<file path="config.mk">
export PLATFORM = ihp-sg13g2
export DESIGN_NAME = imem_dmem_port_arbiter
export DESIGN_NICKNAME = d
export VERILOG_FILES = /design/src/rtl/mem_arb_pkg.sv /design/src/rtl/arb_streak_counter.sv /design/src/rtl/imem_dmem_port_arbiter.sv
export SDC_FILE = /design/constraint.sdc
export NUM_CORES = 1
export LEC_CHECK = 0
export BUFFER_PORTS_ARGS = -buffer_cell sg13g2_buf_2
export CAP_MARGIN = 20
export CORE_ASPECT_RATIO = 0.8
export CORE_UTILIZATION = 42
export CTS_BUF_LIST = sg13g2_buf_16
export CTS_CLUSTER_DIAMETER = 100
export DETAILED_ROUTE_END_ITERATION = 10
export HOLD_SLACK_MARGIN = 0.03
export PLACE_DENSITY = 0.82
export SYNTH_ARGS = -nofsm -noshare
export SYNTH_HDL_FRONTEND = slang
export SYNTH_SLANG_ARGS = --single-unit
</file>
<file path="constraint.sdc">
create_clock -name clk -period 0.9 [get_ports clk]
set_input_delay 0.18 -clock clk [delete_from_list [all_inputs] [get_ports clk]]
set_output_delay 0.18 -clock clk [all_outputs]
set_load 0.01 [all_outputs]
</file>
<file path="src/rtl/mem_arb_pkg.sv">
// Shared types for the IF/MEM single-port RAM arbiter.
// Latency: n/a (types and constants only).
// Backpressure: n/a.
// Contents: arb_owner_e records which port owns the read data that returns
// one cycle after a grant. IF_FETCH_BE is the all-ones fetch byte-enable
// source, sliced to DW/8 by the user.
package mem_arb_pkg;

  typedef enum logic [1:0] {
    RESP_NONE = 2'd0,
    RESP_IF   = 2'd1,
    RESP_D    = 2'd2
  } arb_owner_e;

  // Wide enough for any DW up to 512; users take the low DW/8 bits.
  localparam logic [63:0] IF_FETCH_BE = '1;

endpackage

</file>
<file path="src/rtl/arb_streak_counter.sv">
// Saturating count of consecutive data grants taken while fetch is waiting.
// Latency: at_max_o reflects the registered count, updated on each rising edge.
// Backpressure: none; inc_i is ignored once the count sits at MAX.
// Ports:
//   clk, rst   clock and synchronous active-high reset
//   inc_i      count one more data grant won over a waiting fetch
//   clr_i      fetch was served or stopped asking; restart the streak
//   at_max_o   streak has reached MAX, fetch must win the next contention
module arb_streak_counter #(
  parameter int MAX = 4
) (
  input  logic clk,
  input  logic rst,
  input  logic inc_i,
  input  logic clr_i,
  output logic at_max_o
);

  localparam int W = $clog2(MAX + 1);

  logic [W-1:0] r_cnt;

  always_ff @(posedge clk) begin
    if (rst) begin
      r_cnt <= '0;
    end else if (clr_i) begin
      r_cnt <= '0;
    end else if (inc_i && (r_cnt != W'(MAX))) begin
      r_cnt <= r_cnt + W'(1);
    end
  end

  assign at_max_o = (r_cnt == W'(MAX));

endmodule

</file>
<file path="src/rtl/imem_dmem_port_arbiter.sv">
// Shares one single-port sync RAM between the fetch port and the load/store port.
// Latency: grant is combinational in the request cycle; read data returns one cycle later.
// Backpressure: the losing requester sees stall_*_o and must hold its request.
// Optional feature macro: ARB_ANTI_STARVE_EN (fetch wins after MAX_D_STREAK data wins).
// Ports:
//   clk, rst                    clock, synchronous active-high reset
//   if_req_i/if_addr_i          fetch request;  if_gnt_o, if_rvalid_o, if_rdata_o back
//   d_req_i/d_we_i/d_be_i/...   load/store request; d_gnt_o, d_rvalid_o, d_rdata_o back
//   mem_*_o / mem_rdata_i       RAM command and read data
//   stall_if_o, stall_d_o       request pending but not granted this cycle
module imem_dmem_port_arbiter
  import mem_arb_pkg::*;
#(
  parameter int AW           = 32,
  parameter int DW           = 32,
  parameter int MAX_D_STREAK = 4
) (
  input  logic            clk,
  input  logic            rst,
  input  logic            if_req_i,
  input  logic [AW-1:0]   if_addr_i,
  output logic            if_gnt_o,
  output logic            if_rvalid_o,
  output logic [DW-1:0]   if_rdata_o,
  input  logic            d_req_i,
  input  logic            d_we_i,
  input  logic [DW/8-1:0] d_be_i,
  input  logic [AW-1:0]   d_addr_i,
  input  logic [DW-1:0]   d_wdata_i,
  output logic            d_gnt_o,
  output logic            d_rvalid_o,
  output logic [DW-1:0]   d_rdata_o,
  output logic            mem_en_o,
  output logic            mem_we_o,
  output logic [DW/8-1:0] mem_be_o,
  output logic [AW-1:0]   mem_addr_o,
  output logic [DW-1:0]   mem_wdata_o,
  input  logic [DW-1:0]   mem_rdata_i,
  output logic            stall_if_o,
  output logic            stall_d_o
);

  if (MAX_D_STREAK < 1) begin : g_bad_streak
    $error("MAX_D_STREAK must be at least 1");
  end

  arb_owner_e     r_owner;
  logic [DW-1:0]  r_if_rdata;
  logic [DW-1:0]  r_d_rdata;
  logic           w_starve;
  logic           w_if_gnt;
  logic           w_d_gnt;

`ifdef ARB_ANTI_STARVE_EN
  logic w_streak_inc;
  logic w_streak_clr;

  // Only data wins taken against a waiting fetch count toward the streak.
  assign w_streak_inc = w_d_gnt & if_req_i;
  assign w_streak_clr = w_if_gnt | ~if_req_i;

  arb_streak_counter #(
    .MAX (MAX_D_STREAK)
  ) u_streak (
    .clk      (clk),
    .rst      (rst),
    .inc_i    (w_streak_inc),
    .clr_i    (w_streak_clr),
    .at_max_o (w_starve)
  );
`else
  assign w_starve = 1'b0;
`endif

  // Data normally wins so the older instruction drains first; a starved
  // fetch overrides that only while it is actually contending.
  assign w_d_gnt  = d_req_i & ~(if_req_i & w_starve);
  assign w_if_gnt = if_req_i & ~w_d_gnt;

  assign if_gnt_o   = w_if_gnt;
  assign d_gnt_o    = w_d_gnt;
  assign stall_if_o = if_req_i & ~w_if_gnt;
  assign stall_d_o  = d_req_i & ~w_d_gnt;

  always_comb begin
    mem_en_o    = 1'b0;
    mem_we_o    = 1'b0;
    mem_be_o    = '0;
    mem_addr_o  = '0;
    mem_wdata_o = '0;
    if (w_d_gnt) begin
      mem_en_o    = 1'b1;
      mem_we_o    = d_we_i;
      mem_be_o    = d_be_i;
      mem_addr_o  = d_addr_i;
      mem_wdata_o = d_wdata_i;
    end else if (w_if_gnt) begin
      mem_en_o    = 1'b1;
      mem_be_o    = IF_FETCH_BE[DW/8-1:0];
      mem_addr_o  = if_addr_i;
    end
  end

  // Owner of the RAM data arriving next cycle. Stores complete at grant,
  // so they leave no owner behind.
  always_ff @(posedge clk) begin
    if (rst) begin
      r_owner <= RESP_NONE;
    end else if (w_if_gnt) begin
      r_owner <= RESP_IF;
    end else if (w_d_gnt && !d_we_i) begin
      r_owner <= RESP_D;
    end else begin
      r_owner <= RESP_NONE;
    end
  end

  always_ff @(posedge clk) begin
    if (rst) begin
      r_if_rdata <= '0;
      r_d_rdata  <= '0;
    end else begin
      if (r_owner == RESP_IF) r_if_rdata <= mem_rdata_i;
      if (r_owner == RESP_D)  r_d_rdata  <= mem_rdata_i;
    end
  end

  // Reset in the response cycle drops the in-flight result.
  assign if_rvalid_o = (r_owner == RESP_IF) & ~rst;
  assign d_rvalid_o  = (r_owner == RESP_D)  & ~rst;

  // Bypass the RAM data in the rvalid cycle, then hold it.
  assign if_rdata_o = if_rvalid_o ? mem_rdata_i : r_if_rdata;
  assign d_rdata_o  = d_rvalid_o  ? mem_rdata_i : r_d_rdata;

endmodule

</file>
# Word-level counts from Yosys, hierarchy flattened

Index checks and enable logic that the tools add are counted.

Output and inout port bits: 140
Word-level logic and storage cells: 28
Bits in registers: 66
Input port bits: 137

Equal/unequal tests: 2
Reductions and logical operators: 3
Bitwise operators: 7
Muxes and demuxes: 12

Operators by type and width:

| operator           | number |
|---|---|
| $mux 32            | 5 |
| $mux 4             | 2 |
| $and 1x1->1        | 4 |
| $mux 1             | 4 |
| $not 1->1          | 3 |
| $eq 2x1->1 const B | 1 |
| $eq 2x2->1 const B | 1 |
| $mux 2             | 1 |
| $reduce_or 2->1    | 1 |
| $logic_and 1x1->1  | 1 |
| $logic_not 1->1    | 1 |

# Depth between registers and ports, before layout

Gate-level depths: netlist of the first run.

Word-level depth: 4
Gate-level depth with buffers: 6
Gate-level depth less buffers: 3

# Worst setup path before layout of the first run

Ideal clock, no wire load.

Path kind: reg2out
From: register r_owner[0]
To: output port d_rdata_o[20]
Buffers on the path: 3
Stages on the path, launching flop included: 7
Slack: -24 ps
Data arrival time: 744 ps
Data required time: 720 ps
Cells stage by stage: dfrbpq_1 nand2b_1 buf_4 nor2_2 buf_8 buf_16 mux2_1

Word-level cells in the longest chain between the ends: 3

RTL lines:

| what                   | RTL line                      | text |
|---|---|---|
| from (decl)            | imem_dmem_port_arbiter.sv:47  | `arb_owner_e r_owner;` |
| from (signal assigned) | imem_dmem_port_arbiter.sv:108 | `r_owner <= RESP_NONE;` |
| from (signal assigned) | imem_dmem_port_arbiter.sv:110 | `r_owner <= RESP_IF;` |
| from (signal assigned) | imem_dmem_port_arbiter.sv:112 | `r_owner <= RESP_D;` |
| $eq 2x2->1             | imem_dmem_port_arbiter.sv:130 | `assign d_rvalid_o = (r_owner == RESP_D) & ~rst;` |
| $and 1x1->1            | imem_dmem_port_arbiter.sv:130 |  |
| net d_rvalid_o         | imem_dmem_port_arbiter.sv:31  | `output logic d_rvalid_o,` |
| $mux 32                | imem_dmem_port_arbiter.sv:134 | `assign d_rdata_o = d_rvalid_o ? mem_rdata_i : r_d_rdata;` |
| to (decl)              | imem_dmem_port_arbiter.sv:32  | `output logic [DW-1:0] d_rdata_o,` |

The timed path passes the listed nets, and every way through them passes these cells.

# Final worst setup path of the first run

From: register r_owner[1]
To: output port if_rdata_o[18]

Word-level cells in the longest chain between the ends: 3

RTL lines:

| what        | RTL line                      | text |
|---|---|---|
| $eq 2x1->1  | imem_dmem_port_arbiter.sv:129 | `assign if_rvalid_o = (r_owner == RESP_IF) & ~rst;` |
| $and 1x1->1 | imem_dmem_port_arbiter.sv:129 |  |
| $mux 32     | imem_dmem_port_arbiter.sv:133 | `assign if_rdata_o = if_rvalid_o ? mem_rdata_i : r_if_rdata;` |
| to (decl)   | imem_dmem_port_arbiter.sv:24  | `output logic [DW-1:0] if_rdata_o,` |

Every way passes these cells.

==> results of run 1 <==
cell families (layout without fill, tap and decap cells):
group           Yosys count  count (layout)  synth area share
compound gates          100             100             0.129
buf+inv                  79             422             0.115
flops                    66              66             0.426
mux                      64              64             0.153
other cells               2              67           0.00191
simple gates            172             172             0.175
where the power goes:
group          switching, mW  internal (mW)  total (mW)
registers             0.0324           4.09        4.13
logic                  0.568          0.669        1.24
clock network           1.08           2.77        3.85
critical path: stages (launching register included):
cell and delay (ns):
dfrbpq_2 0.18, nand2b_1 0.11, nor2_2 0.11, buf_8 0.12, buf_16 0.08, mux2_1 0.16
buf_2 0.09
registers in the layout (all words and copies together), names as in the netlist:
| signal | count |
|---|---|
| r_if_rdata | 32 |
| r_d_rdata | 32 |
| r_owner | 2 |
layer usage:
| layer | vias up | GRT usage | share of wire |
|---|---|---|---|
| Metal4 | 2 | 0.00109 | 0.033 |
| Metal5 | - | 0 | 0.00025 |
| Metal1 | 2385 | - | - |
| Metal2 | 2014 | 0.258 | 0.49 |
| Metal3 | 139 | 0.187 | 0.48 |
cells in the mapped netlist, drive strengths merged:
| library cell | instances | area (um^2) |
|---|---|---|
| and2 | 34 | 308 |
| a22oi | 32 | 347 |
| buf | 46 | 695 |
| inv | 33 | 180 |
| nor2 | 2 | 21.8 |
| nor3 | 1 | 9.07 |
| nand2 | 128 | 929 |
| tielo | 1 | 7.26 |
| nand2b | 2 | 18.1 |
| mux2 | 64 | 1160 |
| a21o | 4 | 50.8 |
| a21oi | 64 | 581 |
| or2 | 1 | 9.07 |
| nor2b | 4 | 36.3 |
| tiehi | 1 | 7.26 |
| dfrbpq | 66 | 3230 |
final cells by class:
class / count / area share
inverters: 33 / 0.0148
flip-flops and latches: 66 / 0.264
clock buffers: 17 / 0.0628
tie cells: 67 / 0.0396
multi-input cells: 336 / 0.285
repair buffers: 358 / 0.328
clock inverters: 14 / 0.00620
path summary, 6_finish.rpt:
path	cells after the start	slack, ns	endpoint	start
setup / recovery	6	-0.34	if_rdata_o[18]	r_owner[1]
hold / removal	2	0.11	r_owner[1]	d_we_i
setup reg to reg	5	-0.03	r_d_rdata[12]	r_owner[0]
hold reg to reg	2	0.30	r_if_rdata[8]	r_if_rdata[8]
stage by stage:
| step | hold slack [ns] | utilization |
|---|---|---|
| 2_1_floorplan | 0.235 | - |
| 3_3_place_gp | 0.286 | 0.617 |
| 3_5_place_dp | 0.290 | 0.617 |
| 4_1_cts | 0.106 | 0.689 |
| 5_1_grt | 0.117 | 0.700 |
| 6_report | 0.105 | 0.700 |
timing repair:
action	4_1_cts	5_1_grt
setup buffers	11	6
hold buffers	0	0
pin swaps	33	4
endpoints found under the setup margin	162	169
gates resized for setup	46	24
==> impl_metrics.env, run 1 <==
export IMPL_die_height_um=155
export IMPL_hp_class="in2reg"
export IMPL_grt_max_degree=17
export IMPL_finalHoldViolations=0
export IMPL_cellPowerDensity_mw_per_mm2=750
export IMPL_vdd_drop_max_v=0.0539
export IMPL_p_leak_nw=451
export IMPL_crit_fanout=8
export IMPL_antenna_found_initial=0
export IMPL_h_tree_depth=4
export IMPL_min_period_ns=1.24
export IMPL_layout_commonest_cell="buf_2"
export IMPL_dp_cells=850
export IMPL_period_share=1.37
export IMPL_portBuffers=275
export IMPL_stdcell_count=891
export IMPL_syn_inst=483
export IMPL_place_area_mm2=0.0108
export IMPL_total_power_mw=9.21
export IMPL_grt_pass1_wl_um=35200
export IMPL_dp_slack_ns=-0.163
export IMPL_fanout_violations=1
export IMPL_slew_violations=0
export IMPL_clock_skew_ns=0.00997
export IMPL_fin_area_mm2=0.0123
export IMPL_diodes=0
export IMPL_dp_hpwl_um=19700
export IMPL_finalSetupViolations=108
export IMPL_violations="max-fanout violations, negative setup slack"
export IMPL_syn_avg_cell_area_um2=15.7
export IMPL_core_mm2=0.0175
export IMPL_die_w_um=185
export IMPL_worst_pin_slew_ns=0.180
export IMPL_fmax_mhz=808
export IMPL_rows=31
export IMPL_drive_gt1_frac=0.403
export IMPL_grt_setup_unrepaired="true"
export IMPL_gp_congestion=0.708
export IMPL_taps=0
export IMPL_syn_to_final_growth_pct=61.7
export IMPL_drtAntennaViolNets=0
export IMPL_ys_types=20
export IMPL_maxCapViolations=0
export IMPL_metal4_length_um=790
export IMPL_nNetsFinal=1016
export IMPL_insertion_delay_ns=0.21
export IMPL_dieArea_mm2=0.0288
export IMPL_tns_ns=-22.00
export IMPL_routed_wl_um=24000
export IMPL_seq_area_frac_synth=0.426
export IMPL_relSlewSlack=0.928
export IMPL_startpoint_type="flip-flop"
export IMPL_outcome="finished with violations"
export IMPL_start_util=0.433
export IMPL_initialDrtViolationCount=259
export IMPL_area_sequential_mm2=0.00324
export IMPL_wl_metal3_um=11600
export IMPL_ys_ff_latch=66
export IMPL_pin_count=277
export IMPL_path_clk_slew_ns=0.02
export IMPL_cts_made_buffers=17
export IMPL_cts_tree="built"
export IMPL_worst_slack_ns=-0.337
export IMPL_cp_required_ns=0.72
export IMPL_layout_common_cells="buf_2, nand2_1, tiehi"
export IMPL_ys_warn_count=1
export IMPL_cts_sinks=66
export IMPL_first_pass_iters=5
export IMPL_grt_pass1_vias=4799
export IMPL_multi_input_area_mm2=0.00350
export IMPL_cp_end_kind="primary output"
export IMPL_crit_arrival_ns=1.06
export IMPL_fillers=803
export IMPL_drc=0
export IMPL_wl_per_cell_um=26.9
export IMPL_synth_area_mm2=0.00760
export IMPL_cts_buffer_depth=2
export IMPL_cts_root_buf="buf_16"
export IMPL_wl_metal2_um=11600
export IMPL_num_vias=4540
export IMPL_viasPerCell=5.10
export IMPL_grt_overflow=0
export IMPL_grt_use_total=0.110
export IMPL_criticalPathCategory="reg2out"
Note: power is estimated with default switching activity, not from simulation.
==> run 2, diff against run 1 <==
Settings changed: CELL_PAD_IN_SITES_DETAIL_PLACEMENT from default to 1, CELL_PAD_IN_SITES_GLOBAL_PLACEMENT from default to 1, CORE_UTILIZATION 42 to 31, SYNTH_HIERARCHICAL from default to 1.
==> impl_metrics.env, run 2 <==
export IMPL_place_area_mm2=0.0107
export IMPL_grt_pass1_wl_um=38800
export IMPL_syn_avg_cell_area_um2=15.7
export IMPL_worst_pin_slew_ns=0.182
export IMPL_grt_overflow=0
export IMPL_antenna_found_initial=0
export IMPL_synthFlopType="dfrbpq_1"
export IMPL_ys_warn_count=3
export IMPL_first_pass_iters=4
export IMPL_cts_made_buffers=17
export IMPL_outcome="finished with violations"
export IMPL_period_share=1.45
export IMPL_synth_commonest_cells="nand2_1, dfrbpq_1, a21oi_1, mux2_1, and2_1"
export IMPL_cp_end_kind="primary output"
export IMPL_cts_root_buf="buf_16"
export IMPL_cts_tree="built"
export IMPL_nNetsFinal=1031
export IMPL_pin_count=277
export IMPL_routed_wl_um=26700
export IMPL_fanout_violations=1
export IMPL_core_mm2=0.0238
export IMPL_layout_commonest_cell="buf_2"
export IMPL_wl_per_cell_um=29.5
export IMPL_grt_use_total=0.0943
export IMPL_drive_gt1_frac=0.426
export IMPL_cellPowerDensity_mw_per_mm2=747
export IMPL_syn_to_final_growth_pct=64.1
export IMPL_fmax_mhz=768
export IMPL_diodes=0
export IMPL_dp_hpwl_um=21800
export IMPL_vdd_drop_max_v=0.0486
export IMPL_grt_setup_unrepaired="true"
export IMPL_grt_max_degree=17
export IMPL_reg_largest_list="r_d_rdata (32), r_if_rdata (32), r_owner (2)"
export IMPL_fillers=1701
export IMPL_fin_area_mm2=0.0125
export IMPL_num_vias=4544
export IMPL_finalSetupViolations=126
export IMPL_seq_area_frac_synth=0.426
export IMPL_hp_class="in2reg"
export IMPL_synth_area_mm2=0.00760
export IMPL_drtAntennaViolNets=0
export IMPL_violations="max-fanout violations, negative setup slack"
export IMPL_p_leak_nw=714
export IMPL_maxCapViolations=0
export IMPL_cp_required_ns=0.72
export IMPL_slew_violations=0
export IMPL_dp_cells=859
export IMPL_area_sequential_mm2=0.00324
export IMPL_worst_slack_ns=-0.403
export IMPL_startpoint_type="flip-flop"
export IMPL_drc=0
export IMPL_ys_types=20
export IMPL_criticalPathCategory="reg2out"
export IMPL_viasPerCell=5.02
export IMPL_dieArea_mm2=0.0368
export IMPL_tns_ns=-25.85
export IMPL_layout_common_cells="buf_2, nand2_1, tiehi"
export IMPL_taps=0
export IMPL_portBuffers=275
export IMPL_syn_inst=483
export IMPL_grt_pass1_vias=5207
export IMPL_yosysTopAreaCell="dfrbpq_1"
export IMPL_insertion_delay_ns=0.21
export IMPL_die_w_um=210
export IMPL_path_clk_slew_ns=0.02
export IMPL_finalHoldViolations=0
export IMPL_multi_input_area_mm2=0.00355
export IMPL_relSlewSlack=0.927
export IMPL_netlist_top_cells_area="dfrbpq_1, mux2_1, nand2_1"
export IMPL_cts_sinks=66
export IMPL_cts_buffer_depth=2
export IMPL_start_util=0.319
export IMPL_min_period_ns=1.30
export IMPL_cts_hold_buffers=0
export IMPL_crit_fanout=8
export IMPL_die_height_um=175
export IMPL_stdcell_count=906
export IMPL_clock_skew_ns=0.00897
export IMPL_gp_congestion=0.709
export IMPL_rows=36
export IMPL_yosysMostFrequentCell="nand2_1"
export IMPL_initialDrtViolationCount=128
export IMPL_synth_top_cell_area_share=0.426
export IMPL_h_tree_depth=4
export IMPL_crit_arrival_ns=1.12
export IMPL_ys_ff_latch=66
-- run 2: final cells by class --
cell class | instances | share of cell area
Multi-Input combinational cell | 336 | 0.285
Sequential cell | 66 | 0.260
Tie cell | 67 | 0.0390
Timing Repair Buffer | 373 | 0.334
Inverter | 33 | 0.0146
Clock buffer | 17 | 0.0619
Clock inverter | 14 | 0.00611
-- run 2: cells by family (layout without fill, tap and decap cells) --
group	count (synthesis)	in the layout	share of synthesized area
DFF	66	66	0.426
other	2	67	0.00191
and+or+nand+nor	172	172	0.175
muxes	64	64	0.153
AOI/OAI and AO/OA	100	100	0.129
buffers and inverters	79	437	0.115
-- run 2: final timing paths --
kind / startpoint / slack [ns] / to / cells after the start
max: r_owner[1] / -0.40 / if_rdata_o[14] / 7
min: d_we_i / 0.13 / r_owner[1] / 2
max reg2reg: r_owner[0] / -0.03 / r_if_rdata[26] / 6
min reg2reg: r_d_rdata[10] / 0.30 / r_d_rdata[10] / 2
-- run 2: routing by layer --
metal | routed length, um | track usage | part of all wire | up-vias
Metal1 | - | - | - | 2413
Metal2 | 13500 | 0.214 | 0.50 | 2107
Metal3 | 13100 | 0.167 | 0.49 | 24
Metal4 | 177 | 0 | 0.0066 | 0
Metal5 | 0 | 0 | 0 | -
-- run 2: power by group --
part / internal (mW) / switching, mW
clock: 2.77 / 1.14
combinational: 0.682 / 0.595
sequential: 4.09 / 0.0311
total: 7.54 / 1.77
-- run 2: repair_timing --
action                     CTS  global route
setup endpoints to repair  189           160
setup buffers                9            12
gates resized for setup     72            42
pin swaps                   30             1
-- run 2: stage by stage --
step | hold WS [ns] | utilization | setup slack [ns] | total power [mW]
finish | 0.132 | 0.524 | -0.403 | 9.31
global route | 0.131 | 0.524 | -0.473 | 9.62
CTS | 0.113 | 0.510 | -0.376 | 9.31
detailed placement | 0.294 | 0.452 | -0.199 | 5.28
global placement | 0.286 | 0.452 | -0.143 | 5.25
floorplan | 0.235 | - | -0.0240 | 4.65
-- run 2: critical path, cell delays in order, from the launching register on --
cell	delay, ns
dfrbpq_2	0.19
nand2b_1	0.11
nor2_2	0.10
buf_2	0.10
buf_8	0.08
buf_16	0.07
mux2_1	0.17
buf_2	0.09
==> run 3, diff against run 2 <==
--- a/constraint.sdc
+++ b/constraint.sdc
@@ -3,2 +3,2 @@
 set_output_delay 0.18 -clock clk [all_outputs]
-set_load 0.01 [all_outputs]
+set_load 0.05 [all_outputs]
==> impl_metrics.env, run 3 (synthesis results as in run 2) <==
export IMPL_layout_commonest_cell="buf_2"
export IMPL_fanout_violations=1
export IMPL_wl_per_cell_um=35.3
export IMPL_multi_input_area_mm2=0.00374
export IMPL_dieArea_mm2=0.0368
export IMPL_syn_to_final_growth_pct=90.0
export IMPL_critPathMaxStageDelay_ns=0.19
export IMPL_cp_required_ns=0.72
export IMPL_startpoint_type="flip-flop"
export IMPL_worst_path_buf_inv=3
export IMPL_crit_arrival_ns=1.10
export IMPL_maxCapViolations=0
export IMPL_fmax_mhz=780
export IMPL_core_mm2=0.0238
export IMPL_outcome="finished with violations"
export IMPL_area_sequential_mm2=0.00324
export IMPL_grt_use_total=0.109
export IMPL_grt_setup_unrepaired="true"
export IMPL_total_power_mw=10.3
export IMPL_antenna_found_initial=0
export IMPL_crit_path_cell_trace="nand2b_2, nor2_2, buf_8, buf_16, mux2_2, buf_8"
export IMPL_criticalPathCategory="reg2out"
export IMPL_crit_fanout=8
export IMPL_viasPerCell=5.39
export IMPL_rows=36
export IMPL_die_w_um=210
export IMPL_cts_sinks=66
export IMPL_dp_slack_ns=-0.283
export IMPL_stdcell_count=907
export IMPL_fillers=1520
export IMPL_cts_made_buffers=17
export IMPL_portBuffers=275
export IMPL_cts_buffer_depth=2
export IMPL_hp_class="in2reg"
export IMPL_cp_slowest_cell="dfrbpq_2"
export IMPL_dp_cells=854
export IMPL_holdWs_ns=0.121
export IMPL_gp_congestion=0.691
export IMPL_worst_slack_ns=-0.382
export IMPL_grt_pass1_vias=5301
export IMPL_path_clk_slew_ns=0.02
export IMPL_tns_ns=-29.47
export IMPL_cts_root_buf="buf_16"
export IMPL_grt_pass1_wl_um=44300
export IMPL_violations="max-fanout violations, negative setup slack"
export IMPL_die_height_um=175
export IMPL_slew_violations=0
export IMPL_cts_tree="built"
export IMPL_p_leak_nw=669
export IMPL_pin_count=277
export IMPL_finalSetupViolations=145
export IMPL_taps=0
export IMPL_drtAntennaViolNets=0
export IMPL_diodes=0
export IMPL_cp_common_cell="buf_8"
export IMPL_num_vias=4893
export IMPL_insertion_delay_ns=0.21
export IMPL_clock_skew_ns=0.0121
export IMPL_drive_gt1_frac=0.539
export IMPL_relSlewSlack=0.933
export IMPL_routed_wl_um=32000
export IMPL_cts_hold_buffers=0
export IMPL_nNetsFinal=1032
export IMPL_vdd_drop_max_v=0.0152
export IMPL_initialDrtViolationCount=258
export IMPL_grt_overflow=0
export IMPL_period_share=1.42
export IMPL_start_util=0.319
export IMPL_cellPowerDensity_mw_per_mm2=714
export IMPL_reg_largest_list="r_d_rdata (32), r_if_rdata (32), r_owner (2)"
export IMPL_cp_end_kind="primary output"
export IMPL_critical_path_top_delay_family="buffers and inverters"
export IMPL_dp_hpwl_um=21800
export IMPL_h_tree_depth=4
export IMPL_drc=0
export IMPL_grt_max_degree=17
export IMPL_min_period_ns=1.28
export IMPL_reg2reg_slack_ns=-0.15
export IMPL_first_pass_iters=5
export IMPL_worst_pin_slew_ns=0.168
export IMPL_layout_common_cells="buf_2, buf_8, nand2_1"
export IMPL_finalHoldViolations=0
[run 3: area by class of cell]
| class | count | area share |
|---|---|---|
| sequential | 66 | 0.224 |
| tie | 67 | 0.0337 |
| clock inverter | 14 | 0.00528 |
| timing repair buffer | 374 | 0.408 |
| multi-input combinational | 336 | 0.259 |
| clock buffer | 17 | 0.0534 |
| inverter | 33 | 0.0160 |
[run 3: worst paths after layout]
path | start | end | depth (start not counted)
setup / recovery | r_owner[0] | d_rdata_o[6] | 6
hold / removal | d_we_i | r_owner[1] | 2
setup reg to reg | r_owner[1] | r_if_rdata[30] | 6
hold reg to reg | r_if_rdata[1] | r_if_rdata[1] | 2
[run 3: where the power goes]
| part | internal, mW | switching, mW | total (mW) |
|---|---|---|---|
| Sequential | 4.09 | 0.0360 | 4.13 |
| Clock | 2.77 | 1.11 | 3.88 |
| Combinational | 1.09 | 1.20 | 2.29 |
| Total | 7.95 | 2.35 | 10.3 |
[run 3: metrics by stage]
stage	util	cell area [um^2]
finish	0.607	14400
detailed placement	0.459	10900
global route	0.607	14400
floorplan	-	8240
CTS	0.576	13700
global placement	0.458	10900
[run 3: repair_timing]
item | 4_1_cts | 5_1_grt
endpoints found under the setup margin | 195 | 184
setup buffers | 18 | 12
resized for setup | 255 | 101
pin swaps | 31 | 6
[run 3: worst reg2reg max path, stage by stage (launching register included)]
cell and delay (ns):
dfrbpq_2 0.19, nand2b_1 0.09, buf_1 0.18, buf_2 0.17, buf_1 0.14, nand2_1 0.08
a21oi_1 0.09
[run 3: metal layers]
metal / part of all wire / global-route usage / routed length (um)
Metal2: 0.52 / 0.266 / 16800
Metal3: 0.44 / 0.177 / 14100
Metal4: 0.036 / 0.00559 / 1140
Metal5: 0.00056 / 0 / 18
